--- src/rtl/dsp_fetch_sequencer_pkg.sv ---
// ---------------------------------------------------------------------------
// Module : dsp_fetch_sequencer_pkg
// Brief  : Shared definitions for the DSP fetch sequencer.
// Rev    : 1.0
// ---------------------------------------------------------------------------
`default_nettype none

package dsp_fetch_sequencer_pkg;

    typedef enum logic [1:0] {
        FS_IDLE    = 2'd0,
        FS_FETCH   = 2'd1,
        FS_DISCARD = 2'd2,
        FS_HALT    = 2'd3
    } fetch_state_e;

    localparam logic [15:0] RESET_VEC_DEFAULT = 16'h0000;

endpackage

`default_nettype wire

--- src/rtl/dsp_instr_buf.sv ---
// ---------------------------------------------------------------------------
// Module : dsp_instr_buf
// Brief  : One-entry valid/ready instruction register with synchronous clear.
// Rev    : 1.0
// ---------------------------------------------------------------------------
`default_nettype none

module dsp_instr_buf #(
    parameter int ADDR_W  = 16,
    parameter int INSTR_W = 16
) (
    input  logic               clk,
    input  logic               rst_n,
    input  logic               clear_i,
    input  logic               load_i,
    input  logic [INSTR_W-1:0] data_i,
    input  logic [ADDR_W-1:0]  pc_i,
    input  logic               ready_i,
    output logic               valid_o,
    output logic [INSTR_W-1:0] data_o,
    output logic [ADDR_W-1:0]  pc_o
);

    logic               valid_q, valid_d;
    logic [INSTR_W-1:0] data_q, data_d;
    logic [ADDR_W-1:0]  pc_q, pc_d;

    // Clear beats load: a redirect discards the word arriving in the same cycle.
    always_comb begin
        valid_d = valid_q;
        data_d  = data_q;
        pc_d    = pc_q;
        if (clear_i) begin
            valid_d = 1'b0;
        end else if (load_i) begin
            valid_d = 1'b1;
            data_d  = data_i;
            pc_d    = pc_i;
        end else if (valid_q && ready_i) begin
            valid_d = 1'b0;
        end
    end

    always_ff @(posedge clk or negedge rst_n) begin
        if (!rst_n) begin
            valid_q <= 1'b0;
            data_q  <= '0;
            pc_q    <= '0;
        end else begin
            valid_q <= valid_d;
            data_q  <= data_d;
            pc_q    <= pc_d;
        end
    end

    assign valid_o = valid_q;
    assign data_o  = data_q;
    assign pc_o    = pc_q;

endmodule

`default_nettype wire

--- src/rtl/dsp_fetch_sequencer.sv ---
// ---------------------------------------------------------------------------
// Module : dsp_fetch_sequencer
// Brief  : PC sequencer and instruction-fetch controller with redirect/halt.
// Rev    : 1.0
// ---------------------------------------------------------------------------
`default_nettype none

module dsp_fetch_sequencer
    import dsp_fetch_sequencer_pkg::*;
#(
    parameter int                ADDR_W    = 16,
    parameter int                INSTR_W   = 16,
    parameter logic [ADDR_W-1:0] RESET_VEC = ADDR_W'(RESET_VEC_DEFAULT)
) (
    input  logic               clk,
    input  logic               rst_n,
    output logic               imem_req,
    output logic [ADDR_W-1:0]  imem_addr,
    input  logic               imem_ack,
    input  logic [INSTR_W-1:0] imem_data,
    output logic               instr_valid,
    input  logic               instr_ready,
    output logic [INSTR_W-1:0] instr,
    output logic [ADDR_W-1:0]  instr_pc,
    input  logic               jump_flag,
    input  logic [ADDR_W-1:0]  jump_addr,
    output logic               flush,
    input  logic               halt_req,
    input  logic               run,
    output logic               halted
);

    fetch_state_e      state_q, state_d;
    logic [ADDR_W-1:0] pc_q, pc_d;
    logic [ADDR_W-1:0] addr_q, addr_d;
    logic              busy_q, busy_d;
    logic              halt_pend_q, halt_pend_d;
    logic              flush_q, flush_d;
    logic              boot_q;

    logic start;
    logic buf_load;
    logic buf_clear;
    logic halt_now;
    logic buf_free;
    logic redirect;

    assign halt_now = halt_req | halt_pend_q;
    assign buf_free = ~instr_valid | instr_ready;
    assign redirect = jump_flag & (state_q != FS_IDLE);

    always_comb begin
        state_d     = state_q;
        pc_d        = pc_q;
        addr_d      = addr_q;
        busy_d      = busy_q;
        halt_pend_d = halt_pend_q;
        flush_d     = 1'b0;
        start       = 1'b0;
        buf_load    = 1'b0;
        buf_clear   = 1'b0;

        case (state_q)
            FS_IDLE: begin
                // boot_q stretches IDLE to one full cycle after reset release.
                if (boot_q) state_d = FS_FETCH;
            end
            FS_FETCH: begin
                start = ~busy_q & ~jump_flag & ~halt_now & buf_free;
                if (start) addr_d = pc_q;
                if (busy_q || start) begin
                    if (imem_ack) begin
                        busy_d  = 1'b0;
                        state_d = halt_now ? FS_HALT : FS_FETCH;
                        if (!jump_flag) begin
                            buf_load = 1'b1;
                            pc_d     = pc_q + 1'b1;
                        end
                    end else begin
                        busy_d      = 1'b1;
                        halt_pend_d = halt_now;
                        if (jump_flag) state_d = FS_DISCARD;
                    end
                end else if (halt_now) begin
                    state_d = FS_HALT;
                end
            end
            FS_DISCARD: begin
                if (imem_ack) begin
                    busy_d  = 1'b0;
                    state_d = halt_now ? FS_HALT : FS_FETCH;
                end else begin
                    halt_pend_d = halt_now;
                end
            end
            FS_HALT: begin
                if (run && !halt_req) state_d = FS_FETCH;
            end
            default: state_d = FS_IDLE;
        endcase

        if (state_d == FS_HALT) halt_pend_d = 1'b0;

        if (redirect) begin
            pc_d      = jump_addr;
            buf_clear = 1'b1;
            flush_d   = 1'b1;
        end
    end

    always_ff @(posedge clk or negedge rst_n) begin
        if (!rst_n) begin
            state_q     <= FS_IDLE;
            pc_q        <= RESET_VEC;
            addr_q      <= RESET_VEC;
            busy_q      <= 1'b0;
            halt_pend_q <= 1'b0;
            flush_q     <= 1'b0;
            boot_q      <= 1'b0;
        end else begin
            state_q     <= state_d;
            pc_q        <= pc_d;
            addr_q      <= addr_d;
            busy_q      <= busy_d;
            halt_pend_q <= halt_pend_d;
            flush_q     <= flush_d;
            boot_q      <= 1'b1;
        end
    end

    // While a request is in flight the latched address is presented, so
    // a redirect can move pc without disturbing the handshake.
    assign imem_req  = busy_q | start;
    assign imem_addr = busy_q ? addr_q : pc_q;
    assign flush     = flush_q;
    assign halted    = (state_q == FS_HALT);

    dsp_instr_buf #(
        .ADDR_W (ADDR_W),
        .INSTR_W(INSTR_W)
    ) u_buf (
        .clk    (clk),
        .rst_n  (rst_n),
        .clear_i(buf_clear),
        .load_i (buf_load),
        .data_i (imem_data),
        .pc_i   (imem_addr),
        .ready_i(instr_ready),
        .valid_o(instr_valid),
        .data_o (instr),
        .pc_o   (instr_pc)
    );

endmodule

`default_nettype wire
--- config.mk ---
export PLATFORM = ihp-sg13g2
export DESIGN_NAME = dsp_fetch_sequencer
export DESIGN_NICKNAME = d
export VERILOG_FILES = /design/src/rtl/dsp_fetch_sequencer_pkg.sv /design/src/rtl/dsp_instr_buf.sv /design/src/rtl/dsp_fetch_sequencer.sv
export SDC_FILE = /design/constraint.sdc
export NUM_CORES = 1
export LEC_CHECK = 0
export BUFFER_PORTS_ARGS = -buffer_cell sg13g2_buf_2
export CORE_AREA = 20 20 133 136
export DETAILED_ROUTE_END_ITERATION = 12
export DIE_AREA = 0 0 153 156
export GPL_TIMING_DRIVEN = 1
export HOLD_SLACK_MARGIN = 0.05
export PLACE_DENSITY = 0.78
export SYNTH_ARGS = -nofsm -noshare
export SYNTH_HDL_FRONTEND = slang
export SYNTH_SLANG_ARGS = --single-unit
--- constraint.sdc ---
create_clock -name clk -period 1.4 [get_ports clk]
set_input_delay 0.35 -clock clk [delete_from_list [all_inputs] [get_ports clk]]
set_output_delay 0.35 -clock clk [all_outputs]
set_load 0.1 [all_outputs]
# Yosys cells after proc, flatten, opt, wreduce, memory -nomap -nowiden
# Cells that the tools add are included.
# classes
add_sub_neg	1
div	0
magnitude_cmp	0
reduce_logical	17
multipliers	0
n_bitwise	12
shifts	0
muxes	32
n_eq_ne	8
# op_table
operator	count
$mux 16	6
$add 16x1->16 const B	1
$mux 2	8
$mux 1	15
$reduce_bool 2->1	5
$pmux 2 s4	1
$eq 2x2->1 const B	3
$reduce_and 2->1	3
$reduce_bool 3->1	2
$not 1->1	5
$and 1x1->1	4
$ne 2x2->1 const B	2
$pmux 1 s2	2
$reduce_and 4->1	1
$ne 3x3->1 const B	1
$or 1x1->1	3
$reduce_and 3->1	1
$eq 2x1->1 const B	1
$logic_and 1x1->1	2
$logic_not 2->1	1
$ne 2x1->1 const B	1
$logic_not 1->1	1
$logic_or 1x1->1	1
# totals
latch_bits	0
in_bits	39
romBits	0
output_inout_bits	52
register_bits	71
mem_count	0
mem_bits_rw	0

# Logic depth before layout (Yosys ltp)
# Gate-level depths: netlist (run 1).
# logic_depth
word_depth	10
ltp_mapped	8

# By module
# A second synthesis (run 1) with hierarchy kept.
# unflattened
hier_cells	290
hier_area_um2	6177.7
# by_module_without_submodules
mod	instances	seq_area_each_um2	cells_per_inst	area_per_inst_um2
dsp_fetch_sequencer	1	1861.6	217	3780.9
dsp_instr_buf	1	1616.6	73	2396.8

# Worst setup path before layout (run 1)
# No wires, ideal clock.
# synth_path
kind	reg-to-output
from	reg u_buf.valid_q (netlist: u_buf.valid_o)
to	out imem_req
t_required_ns	1.050
n_path_buf	2
t_arrival_ns	1.436
slack_ns	-0.386
stages_incl_launch_ff	7
cell_sequence	dfrbpq_1 > nand2b_1 > nand2_1 > nor4_1 > buf_2 > buf_2 > or2_1
# synth_between
elab_chain_cells	5
# synth_lines
item	line_no	rtl
start: declaration	dsp_instr_buf.sv:24	logic valid_q, valid_d;
start signal: assignment	dsp_instr_buf.sv:50	valid_q <= valid_d;
$not 1->1	dsp_fetch_sequencer.sv:49	assign buf_free = ~instr_valid | instr_ready;
$or 1x1->1	dsp_fetch_sequencer.sv:49	
$and 1x1->1	dsp_fetch_sequencer.sv:69	start = ~busy_q & ~jump_flag & ~halt_now & buf_free;
$mux 1	dsp_fetch_sequencer.sv:63	case (state_q)
$or 1x1->1	dsp_fetch_sequencer.sv:133	assign imem_req = busy_q | start;
end: declaration	dsp_fetch_sequencer.sv:17	output logic imem_req,
# No other way between the ends.

# Final worst setup path (run 1)
# layout_path
from	reg busy_q
to	out imem_addr[9]
# layout_between
elab_chain_cells	1
# layout_lines
item	line_no	rtl
start: declaration	dsp_fetch_sequencer.sv:36	logic busy_q, busy_d;
start signal: assignment	dsp_fetch_sequencer.sv:124	busy_q <= busy_d;
$mux 16	dsp_fetch_sequencer.sv:134	assign imem_addr = busy_q ? addr_q : pc_q;
end: declaration	dsp_fetch_sequencer.sv:18	output logic [ADDR_W-1:0] imem_addr,
# No other way between the ends.

==> results of run 1 <==
[through the flow]
stage	total power, µW	utilization (%)	instance area (µm²)	setup TNS (ns)
floorplan	7150	-	6090	-0.696
global placement	8170	59.8	7390	0
detailed placement	8240	59.8	7390	-0.208
CTS	10100	66.7	8250	-0.0193
global route	10500	67.8	8380	-0.686
finish	10200	67.8	8380	-0.0309
[Yosys cell counts (all sizes together)]
library cell	number	area [µm²]
a21o	5	63.5
a21oi	13	123
a221oi	5	72.6
a22oi	3	32.5
and2	3	27.2
and3	4	50.8
buf	14	129
dfrbpq	71	3480
inv	13	70.8
mux2	60	1090
nand2	18	131
nand2b	5	45.4
nand3	10	90.7
nand3b	4	50.8
nand4	8	87.1
nor2	10	76.2
nor2b	2	18.1
nor3	11	107
nor4	4	43.5
o21ai	18	163
or2	2	18.1
or3	1	14.5
tiehi	1	7.26
xnor2	1	14.5
[critical path, stage by stage, from the launching register on]
cell	delay, ns
dfrbpq_2	0.22
buf_8	0.10
buf_16	0.07
nand2_2	0.05
o21ai_1	0.07
buf_2	0.14
buf_16	0.09
[layout make-up]
type,count,area (µm²)
fillers,567,3980
flip-flops and latches,71,3490
multi-input cells,187,2360
repair buffers,176,1970
clock buffers,23,435
inverters,13,72.6
clock inverters,9,49.0
tie cells,1,7.26
[layer usage]
| metal | wire (µm) | up-vias |
|---|---|---|
| Metal4 | 375 | 0 |
| Metal2 | 7490 | 1308 |
| Metal5 | 0 | - |
| Metal1 | - | 1462 |
| Metal3 | 5520 | 81 |
[power by group]
group / total, µW / internal (µW) / switching [µW]
clock: 1500 / 927 / 568
sequential: 4030 / 3740 / 290
combinational: 4660 / 1600 / 3050
total: 10200 / 6280 / 3910
[timing repair]
action,CTS,global route
setup endpoints to repair,14,29
pin swaps,5,2
setup buffers,29,6
gates resized for setup,31,12
[how the worst max path moves through the flow]
| stage | endpoint | start | slack, ns |
|---|---|---|---|
| final | imem_addr[9] | busy_q | -0.03 |
| after global routing | imem_addr[9] | busy_q | -0.10 |
| after CTS | imem_addr[9] | busy_q | -0.01 |
| after detailed placement | pc_q[11] | halt_req | -0.03 |
| after global placement | pc_q[11] | halt_req | 0.003 |
| after floorplan | u_buf.pc_o[12] | busy_q | -0.07 |
[cell families after synthesis]
| group | synth area share (%) |
|---|---|
| AOI/OAI and AO/OA | 7.58 |
| xor gates and xnor gates | 0.242 |
| buffers and inverters | 3.32 |
| DFF | 57.9 |
| muxes | 18.2 |
| other | 0.121 |
| and+or+nand+nor | 12.7 |
[sequential cells by signal, indices dropped and copies added (netlist names)]
signal and flops:
halt_pend_q 1, pc_q 16, u_buf.valid_o 1, busy_q 1, state_q 2, flush 1, addr_q 16, u_buf.pc_o 16
u_buf.data_o 16, boot_q 1
==> flow_summary.yaml, run 1 <==
status:
  outcome: "complete, but fails checks"
  violations: "max-fanout violations, negative setup slack"
timing:
  period_needed_ns: 1.43
  finalHoldViolations: 0
  drv_fanout: 1
  holdWs_ns: 0.190
  rsz0062_at_grt: "true"
  worstMarginPinSlew_ns: 0.301
  finalCritPeriodShare_pct: 102
  setup_violations: 1
  fmax_mhz: 699
  slew_viol_final: 0
  skew_ns: 0.00605
  relSlewSlack_pct: 88.0
  worst_slack_ns: -0.0309
floorplan:
  core_mm2: 0.0124
  start_util_pct: 48.6
  ioPinCount: 91
  chipHeight_um: 156
  die_w_um: 153
  dieArea_mm2: 0.0239
  rows: 29
  taps: 0
layout:
  final_nets: 506
  fin_cells: 480
  layout_common_cells: "buf_2 (83), buf_1 (72), dfrbpq_1 (65), mux2_1 (53), buf_8 (30)"
  area_delta_synth_final_pct: 39.5
  final_common_cell: "buf_2"
  drive_gt1_share_pct: 31.7
  antenna_cells: 0
cts:
  cts_hold_buf: 0
  numCtsBuffers: 17
  cts_buffer_depth: 2
  cts_tree: "done"
  cts_root_buffer: "buf_4"
  cts_sinks: 71
  cts_max_level: 4
  clkSlewWorstSetupHoldPaths_ns: 0.03
  clkLatencyLatePin_ns: 0.33
global_route:
  grt_overflow: 0
  metal3_usage_pct: 11.3
  grt_busiest_layer: "Metal2"
  antenna_found_initial: 0
  grt_max_degree: 17
  use_metal2_pct: 20.3
  grt_pass1_wl_um: 20300
  grt_pass1_vias: 2973
  metal4_usage_pct: 0.0780
  grt.total_usage_pct: 7.61
pwr:
  peakVddDrop_v: 0.0125
  p_per_area_mw_per_mm2: 1220
  static-leakage-power_uw: 0.319
hold_path:
  min_from: "jump_addr[6]"
  min_path_type: "in -> reg"
  hold_depth: 3
  whs_endpoint: "pc_q[6]"
setup_path:
  r2r_slack_ns: 0.02
  worstPathRequired_ns: 1.05
  criticalPathCategory: "reg -> out"
  r2r-end: "u_buf.pc_o[9]"
  rr_worst_depth: 15
  critPathMaxFanout: 6
  worstPathArrival_ns: 1.08
  r2r-start: "busy_q"
  cp-start-kind: "flop"
  cp-end-kind: "output pin"
routing:
  wl_um: 13400
  drtPass1Iterations: 4
  drc: 0
  vias: 2851
  wire_per_inst_um: 27.9
  vias_per_cell: 5.94
  drt_iter0_markers: 123
  ant_nets: 0
logic_synthesis:
  synth_seq_area_share_pct: 57.9
  syn_inst: 286
  ys_ff_latch: 71
  netlist_area_mm2: 0.00601
  synth_cell_type_count: 30
  ys_warn_count: 1
  synth.net_count: 325
  avgSynthCellArea_um2: 21.0
flow_run:
  maxCapViolCount: 0
placement:
  dp_cells: 414
  portBuffers: 90
  dp_slack_ns: -0.0349
  place_congestion: 0.501
  dpl.hpwl_um: 10100
(Power assumes the default switching activity.)
==> inputs of run 2 (changes only) <==
--- a/config.mk
+++ b/config.mk
@@ -6,12 +6,13 @@
 export NUM_CORES = 1
 export LEC_CHECK = 0
 export BUFFER_PORTS_ARGS = -buffer_cell sg13g2_buf_2
-export CORE_AREA = 20 20 133 136
+export CORE_AREA = 20 20 134 137
 export DETAILED_ROUTE_END_ITERATION = 12
-export DIE_AREA = 0 0 153 156
+export DIE_AREA = 0 0 154 157
 export GPL_TIMING_DRIVEN = 1
 export HOLD_SLACK_MARGIN = 0.05
 export PLACE_DENSITY = 0.78
 export SYNTH_ARGS = -nofsm -noshare
 export SYNTH_HDL_FRONTEND = slang
+export SYNTH_HIERARCHICAL = 1
 export SYNTH_SLANG_ARGS = --single-unit
==> run 2 against run 1 <==
Compared with the run above: register-to-register slack better by 0.08 ns; fmax up 2.5%; critical path type unchanged; the flow finishes with violations (max-fanout violations); total power up 1.3%.
==> flow_summary.yaml, run 2 <==
timing:
  skew_ns: 0.00635
  setup_violations: 0
  finalCritPeriodShare_pct: 99.7
  relSlewSlack_pct: 90.3
  finalHoldViolations: 0
  period_needed_ns: 1.40
  rsz0062_at_grt: "true"
  fmax_mhz: 716
  slew_viol_final: 0
  worstMarginPinSlew_ns: 0.243
  holdWs_ns: 0.177
  drv_fanout: 1
  worst_slack_ns: 0.00414
  finalSetupTns_ns: 0
logic_synthesis:
  synthFlopType: "dfrbpq_1"
  ys_ff_latch: 71
  netlist_area_mm2: 0.00618
  ys_warn_count: 4
  avgSynthCellArea_um2: 21.3
  synth_commonest_cells: "dfrbpq_1 (71), mux2_1 (55), o21ai_1 (24)"
  synth_top_area_cell: "dfrbpq_1"
  synthTopCellsByArea: "dfrbpq_1 (56%), mux2_1 (16%), o21ai_1 (3.5%)"
  synth_top_area_share_pct: 56.3
  synth.most_common_cell: "dfrbpq_1"
  synth_seq_area_share_pct: 56.3
  syn_inst: 290
  synth.net_count: 329
  synth_cell_type_count: 33
global_route:
  grt.total_usage_pct: 7.17
  grt_overflow: 0
  grt_pass1_wl_um: 19300
  antenna_found_initial: 0
  grt_max_degree: 17
  grt_pass1_vias: 2864
cts:
  cts_buffer_depth: 2
  clkLatencyLatePin_ns: 0.33
  numCtsBuffers: 17
  cts_max_level: 4
  clkSlewWorstSetupHoldPaths_ns: 0.04
  cts_hold_buf: 0
  cts_root_buffer: "buf_4"
  cts_sinks: 71
  cts_tree: "done"
hold_path:
  min_path_type: "in -> reg"
routing:
  drc: 0
  vias_per_cell: 5.85
  wire_per_inst_um: 26.6
  drtPass1Iterations: 4
  wl_um: 12400
  vias: 2722
  drt_iter0_markers: 114
  ant_nets: 0
setup_path:
  worstPathArrival_ns: 1.05
  cp-startpoint: "busy_q"
  rr_worst_depth: 13
  critPathMaxFanout: 8
  r2r-start: "busy_q"
  cp-start-kind: "flop"
  critPathMaxStageDelay_ns: 0.20
  cp-end-kind: "output pin"
  crit_slowest_cell: "dfrbpq_2"
  criticalPathCategory: "reg -> out"
  cp_common_cell: "buf_8"
  r2r_slack_ns: 0.10
  r2r-end: "u_buf/pc_o[14]"
  crit_path_cell_trace: "buf_8 > buf_8 > o21ai_1 > buf_2 > buf_8"
  worstPathRequired_ns: 1.05
  worstSetupEndpoint: "imem_addr[14]"
placement:
  place_congestion: 0.514
  dpl.hpwl_um: 9540
  dp_slack_ns: 0.00276
  portBuffers: 90
  dp_cells: 413
floorplan:
  core_mm2: 0.0129
  rows: 30
  chipHeight_um: 157
  die_w_um: 154
  ioPinCount: 91
  taps: 0
  dieArea_mm2: 0.0242
  start_util_pct: 47.9
pwr:
  sequentialPowerShare_pct: 39.7
  p_per_area_mw_per_mm2: 1270
  switching_share_pct: 39.2
  power_switching_uw: 4050
  clkPwrFrac_pct: 14.6
  power_uw: 10300
  combPwrFrac_pct: 45.7
  p_int_uw: 6270
  static-leakage-power_uw: 0.366
  peakVddDrop_v: 0.0125
flow_run:
  maxCapViolCount: 0
status:
  violations: "max-fanout violations"
  outcome: "complete, but fails checks"
layout:
  fin_cells: 465
  final_common_cell: "buf_2"
  final_nets: 491
  area_delta_synth_final_pct: 31.5
  area.sequential_mm2: 0.00349
  layout_common_cells: "buf_2 (87), dfrbpq_1 (66), mux2_1 (51), buf_1 (50), buf_8 (36)"
  multi_input_comb_area_mm2: 0.00240
  antenna_cells: 0
  drive_gt1_share_pct: 33.1
  fill_cells: 634
-- run 2: worst min path at each step --
stage	slack [ns]	depth (start not counted)	endpoint	from
detailed placement	0.30	2	halt_pend_q	halt_pend_q
CTS	0.17	3	pc_q[12]	jump_addr[12]
floorplan	0.27	2	halt_pend_q	halt_pend_q
finish	0.18	3	pc_q[12]	jump_addr[12]
global placement	0.30	2	halt_pend_q	halt_pend_q
global route	0.15	3	pc_q[11]	jump_addr[11]
-- run 2: metal layers --
metal	vias to the layer above	global-route usage [%]	routed length, µm
Metal3	62	11.1	5310
Metal5	-	0	0
Metal4	0	0.117	324
Metal2	1237	18.4	6740
Metal1	1423	-	-
-- run 2: area by class of cell --
cell class / instances / area share, %
clock buffer: 23 / 5.36
clock inverter: 9 / 0.603
inverter: 11 / 0.782
multi-input combinational: 194 / 29.5
sequential: 71 / 42.9
tie: 1 / 0.0894
timing repair buffer: 156 / 20.7
-- run 2: power by group through the flow --
| stage | Clock, µW | Sequential, µW | Combinational, µW |
|---|---|---|---|
| 2_1_floorplan | 0 | 5450 | 1960 |
| 4_1_cts | 1540 | 4100 | 4650 |
| 6_report | 1510 | 4090 | 4720 |
| 5_1_grt | 1610 | 4170 | 4930 |
| 3_3_place_gp | 0 | 4100 | 4160 |
| 3_5_place_dp | 0 | 4120 | 4200 |
-- run 2: through the flow --
stage	util, %	area, µm²
final	63.0	8120
after CTS	62.4	8050
after floorplan	-	6230
after global routing	63.0	8120
after detailed placement	56.0	7220
after global placement	56.0	7220
-- run 2: what timing repair did --
| item | in CTS | in global routing |
|---|---|---|
| setup endpoints to repair | 17 | 18 |
| pin swaps | 7 | 4 |
| setup buffers | 19 | 3 |
| resized for setup | 36 | 13 |
-- run 2: cells by family (layout without fill, tap and decap cells) --
group | count (synthesis) | after routing | synth area share [%]
buffers and inverters | 24 | 199 | 4.96
AO/OA/AOI/OAI | 47 | 47 | 7.43
XOR/XNOR | 4 | 4 | 0.940
flip-flops | 71 | 71 | 56.3
AND/OR/NAND/NOR | 84 | 84 | 12.8
multiplexers | 59 | 59 | 17.4
other | 1 | 1 | 0.117
-- run 2: critical path, delay by kind of cell, from the launching register on --
kind	cells	cell delay, ns
AO/OA/AOI/OAI	1	0.12
buffers and inverters	4	0.38
flip-flops	1	0.20
==> inputs of run 3 (changes only) <==
--- a/config.mk
+++ b/config.mk
@@ -5,13 +5,15 @@
 export SDC_FILE = /design/constraint.sdc
 export NUM_CORES = 1
 export LEC_CHECK = 0
-export BUFFER_PORTS_ARGS = -buffer_cell sg13g2_buf_2
+export BUFFER_PORTS_ARGS = -buffer_cell sg13g2_buf_4
 export CORE_AREA = 20 20 134 137
 export DETAILED_ROUTE_END_ITERATION = 12
 export DIE_AREA = 0 0 154 157
 export GPL_TIMING_DRIVEN = 1
 export HOLD_SLACK_MARGIN = 0.05
 export PLACE_DENSITY = 0.78
+export SETUP_SLACK_MARGIN = 0.1
+export SLEW_MARGIN = 20
 export SYNTH_ARGS = -nofsm -noshare
 export SYNTH_HDL_FRONTEND = slang
 export SYNTH_HIERARCHICAL = 1
==> run 3 against run 2 <==
Compared with the run above: sequential share of layout area decreased by 3.1 points; global-route usage about the same; sequential cell count unchanged; highest routed layer is now Metal5; the run still ends with max-fanout violations unresolved.
==> flow_summary.yaml, run 3 (synthesis gave the netlist of run 2 again) <==
cts:
  cts_tree: "done"
  cts_hold_buf: 0
  cts_sinks: 71
  clkLatencyLatePin_ns: 0.33
  clkSlewWorstSetupHoldPaths_ns: 0.03
  cts_root_buffer: "buf_4"
  cts_buffer_depth: 2
  numCtsBuffers: 17
  cts_max_level: 4
routing:
  vias: 2710
  wire_per_inst_um: 26.4
  drt_iter0_markers: 166
  drc: 0
  drtPass1Iterations: 4
  vias_per_cell: 5.68
  wl_um: 12600
  ant_nets: 0
setup_path:
  crit_family: "buffers and inverters"
  cp-end-kind: "output pin"
  cp_common_cell: "buf_8"
  r2r-start: "busy_q"
  r2r_slack_ns: 0.15
  worstPathRequired_ns: 1.05
  crit_slowest_cell: "dfrbpq_2"
  critPathMaxFanout: 8
  criticalPathCategory: "reg -> out"
  cp-start-kind: "flop"
  crit_buf_inv: 3
  rr_worst_depth: 9
  worstPathArrival_ns: 1.04
  critPathMaxStageDelay_ns: 0.19
  crit_path_cell_trace: "buf_8 > buf_8 > o21ai_1 > buf_8"
  r2r-end: "addr_q[14]"
timing:
  finalSetupTns_ns: 0
  relSlewSlack_pct: 90.2
  period_needed_ns: 1.39
  holdWs_ns: 0.177
  drv_fanout: 1
  worst_slack_ns: 0.00678
  setup_violations: 0
  worstMarginPinSlew_ns: 0.245
  skew_ns: 0.00408
  slew_viol_final: 0
  fmax_mhz: 718
  rsz0062_at_grt: "true"
  finalCritPeriodShare_pct: 99.5
  finalHoldViolations: 0
floorplan:
  rows: 30
  taps: 0
  die_w_um: 154
  start_util_pct: 47.9
  dieArea_mm2: 0.0242
  ioPinCount: 91
  chipHeight_um: 157
  core_mm2: 0.0129
pwr:
  static-leakage-power_uw: 0.344
  peakVddDrop_v: 0.0148
  p_per_area_mw_per_mm2: 1220
layout:
  drive_gt1_share_pct: 31.9
  final_common_cell: "buf_4"
  layout_common_cells: "buf_4 (73), buf_1 (66), dfrbpq_1 (65), mux2_1 (52), buf_8 (45)"
  fill_cells: 582
  area.sequential_mm2: 0.00349
  final_nets: 503
  multi_input_comb_area_mm2: 0.00240
  antenna_cells: 0
  area_delta_synth_final_pct: 41.6
hold_path:
  whs_endpoint: "pc_q[11]"
  min_path_type: "in -> reg"
  min_from: "jump_addr[11]"
  hold_depth: 3
status:
  violations: "max-fanout violations"
  outcome: "complete, but fails checks"
placement:
  portBuffers: 90
  dp_slack_ns: 0.0140
  place_congestion: 0.526
  dpl.hpwl_um: 9680
global_route:
  grt_overflow: 0
  grt_max_degree: 17
  grt_pass1_wl_um: 19500
  grt_pass1_vias: 2909
  antenna_found_initial: 0
  grt.total_usage_pct: 7.19
flow_run:
  maxCapViolCount: 0
run 3: cell types whose count changed in the layout (fill, tap and decap cells not counted), moves of 9 or more:
| cell | previous run | this run |
|---|---|---|
| buf_4 | 5 | 73 |
| buf_1 | 50 | 66 |
| buf_2 | 87 | 5 |
| buf_8 | 36 | 45 |
run 3: worst max-delay path by stage:
stage	to	start	cells after the start	slack, ns
after floorplan	imem_req	halt_req	4	-0.15
after global placement	addr_q[8]	instr_ready	7	0.05
after detailed placement	addr_q[11]	instr_ready	7	0.01
after CTS	imem_addr[10]	busy_q	4	-0.008
after global routing	imem_addr[10]	busy_q	4	-0.04
final	imem_addr[10]	busy_q	4	0.007
run 3: metal layers:
layer,global-route usage (%),up-vias,routed length [µm]
Metal5,0,-,13
Metal4,0.0779,2,178
Metal3,11.2,43,5290
Metal2,18.5,1217,7110
Metal1,-,1448,-
run 3: final cells by class:
cell class,count,share of cell area [%]
clock inverter,9,0.560
inverter,11,0.705
tie,1,0.0830
clock buffer,23,4.98
sequential,71,39.9
timing repair buffer,168,26.3
multi-input combinational,194,27.5
run 3: timing repair:
item / 4_1_cts / 5_1_grt
endpoints found under the setup margin: 17 / 56
hold endpoints to repair: 0 / 0
pin swaps: 5 / 9
resized for setup: 32 / 11
setup buffers: 17 / 12
run 3: where the power goes:
group          internal, µW  total (µW)  switching, µW
logic                  1870        5050           3180
registers              3790        4120            323
clock network           927        1510            579
run 3: through the flow:
step / instances / total power, µW / instance area (µm²) / utilization, %
after global routing: 477 / 11100 / 8750 / 67.8
final: 477 / 10700 / 8750 / 67.8
after detailed placement: 416 / 8670 / 7740 / 60.0
after global placement: 416 / 8600 / 7740 / 60.0
after floorplan: 290 / 7420 / 6240 / -
after CTS: 465 / 10700 / 8610 / 66.8
run 3: worst min-delay path: stages:
cell	delay, ns
buf_4	0.06
nand2_1	0.03
o21ai_1	0.03
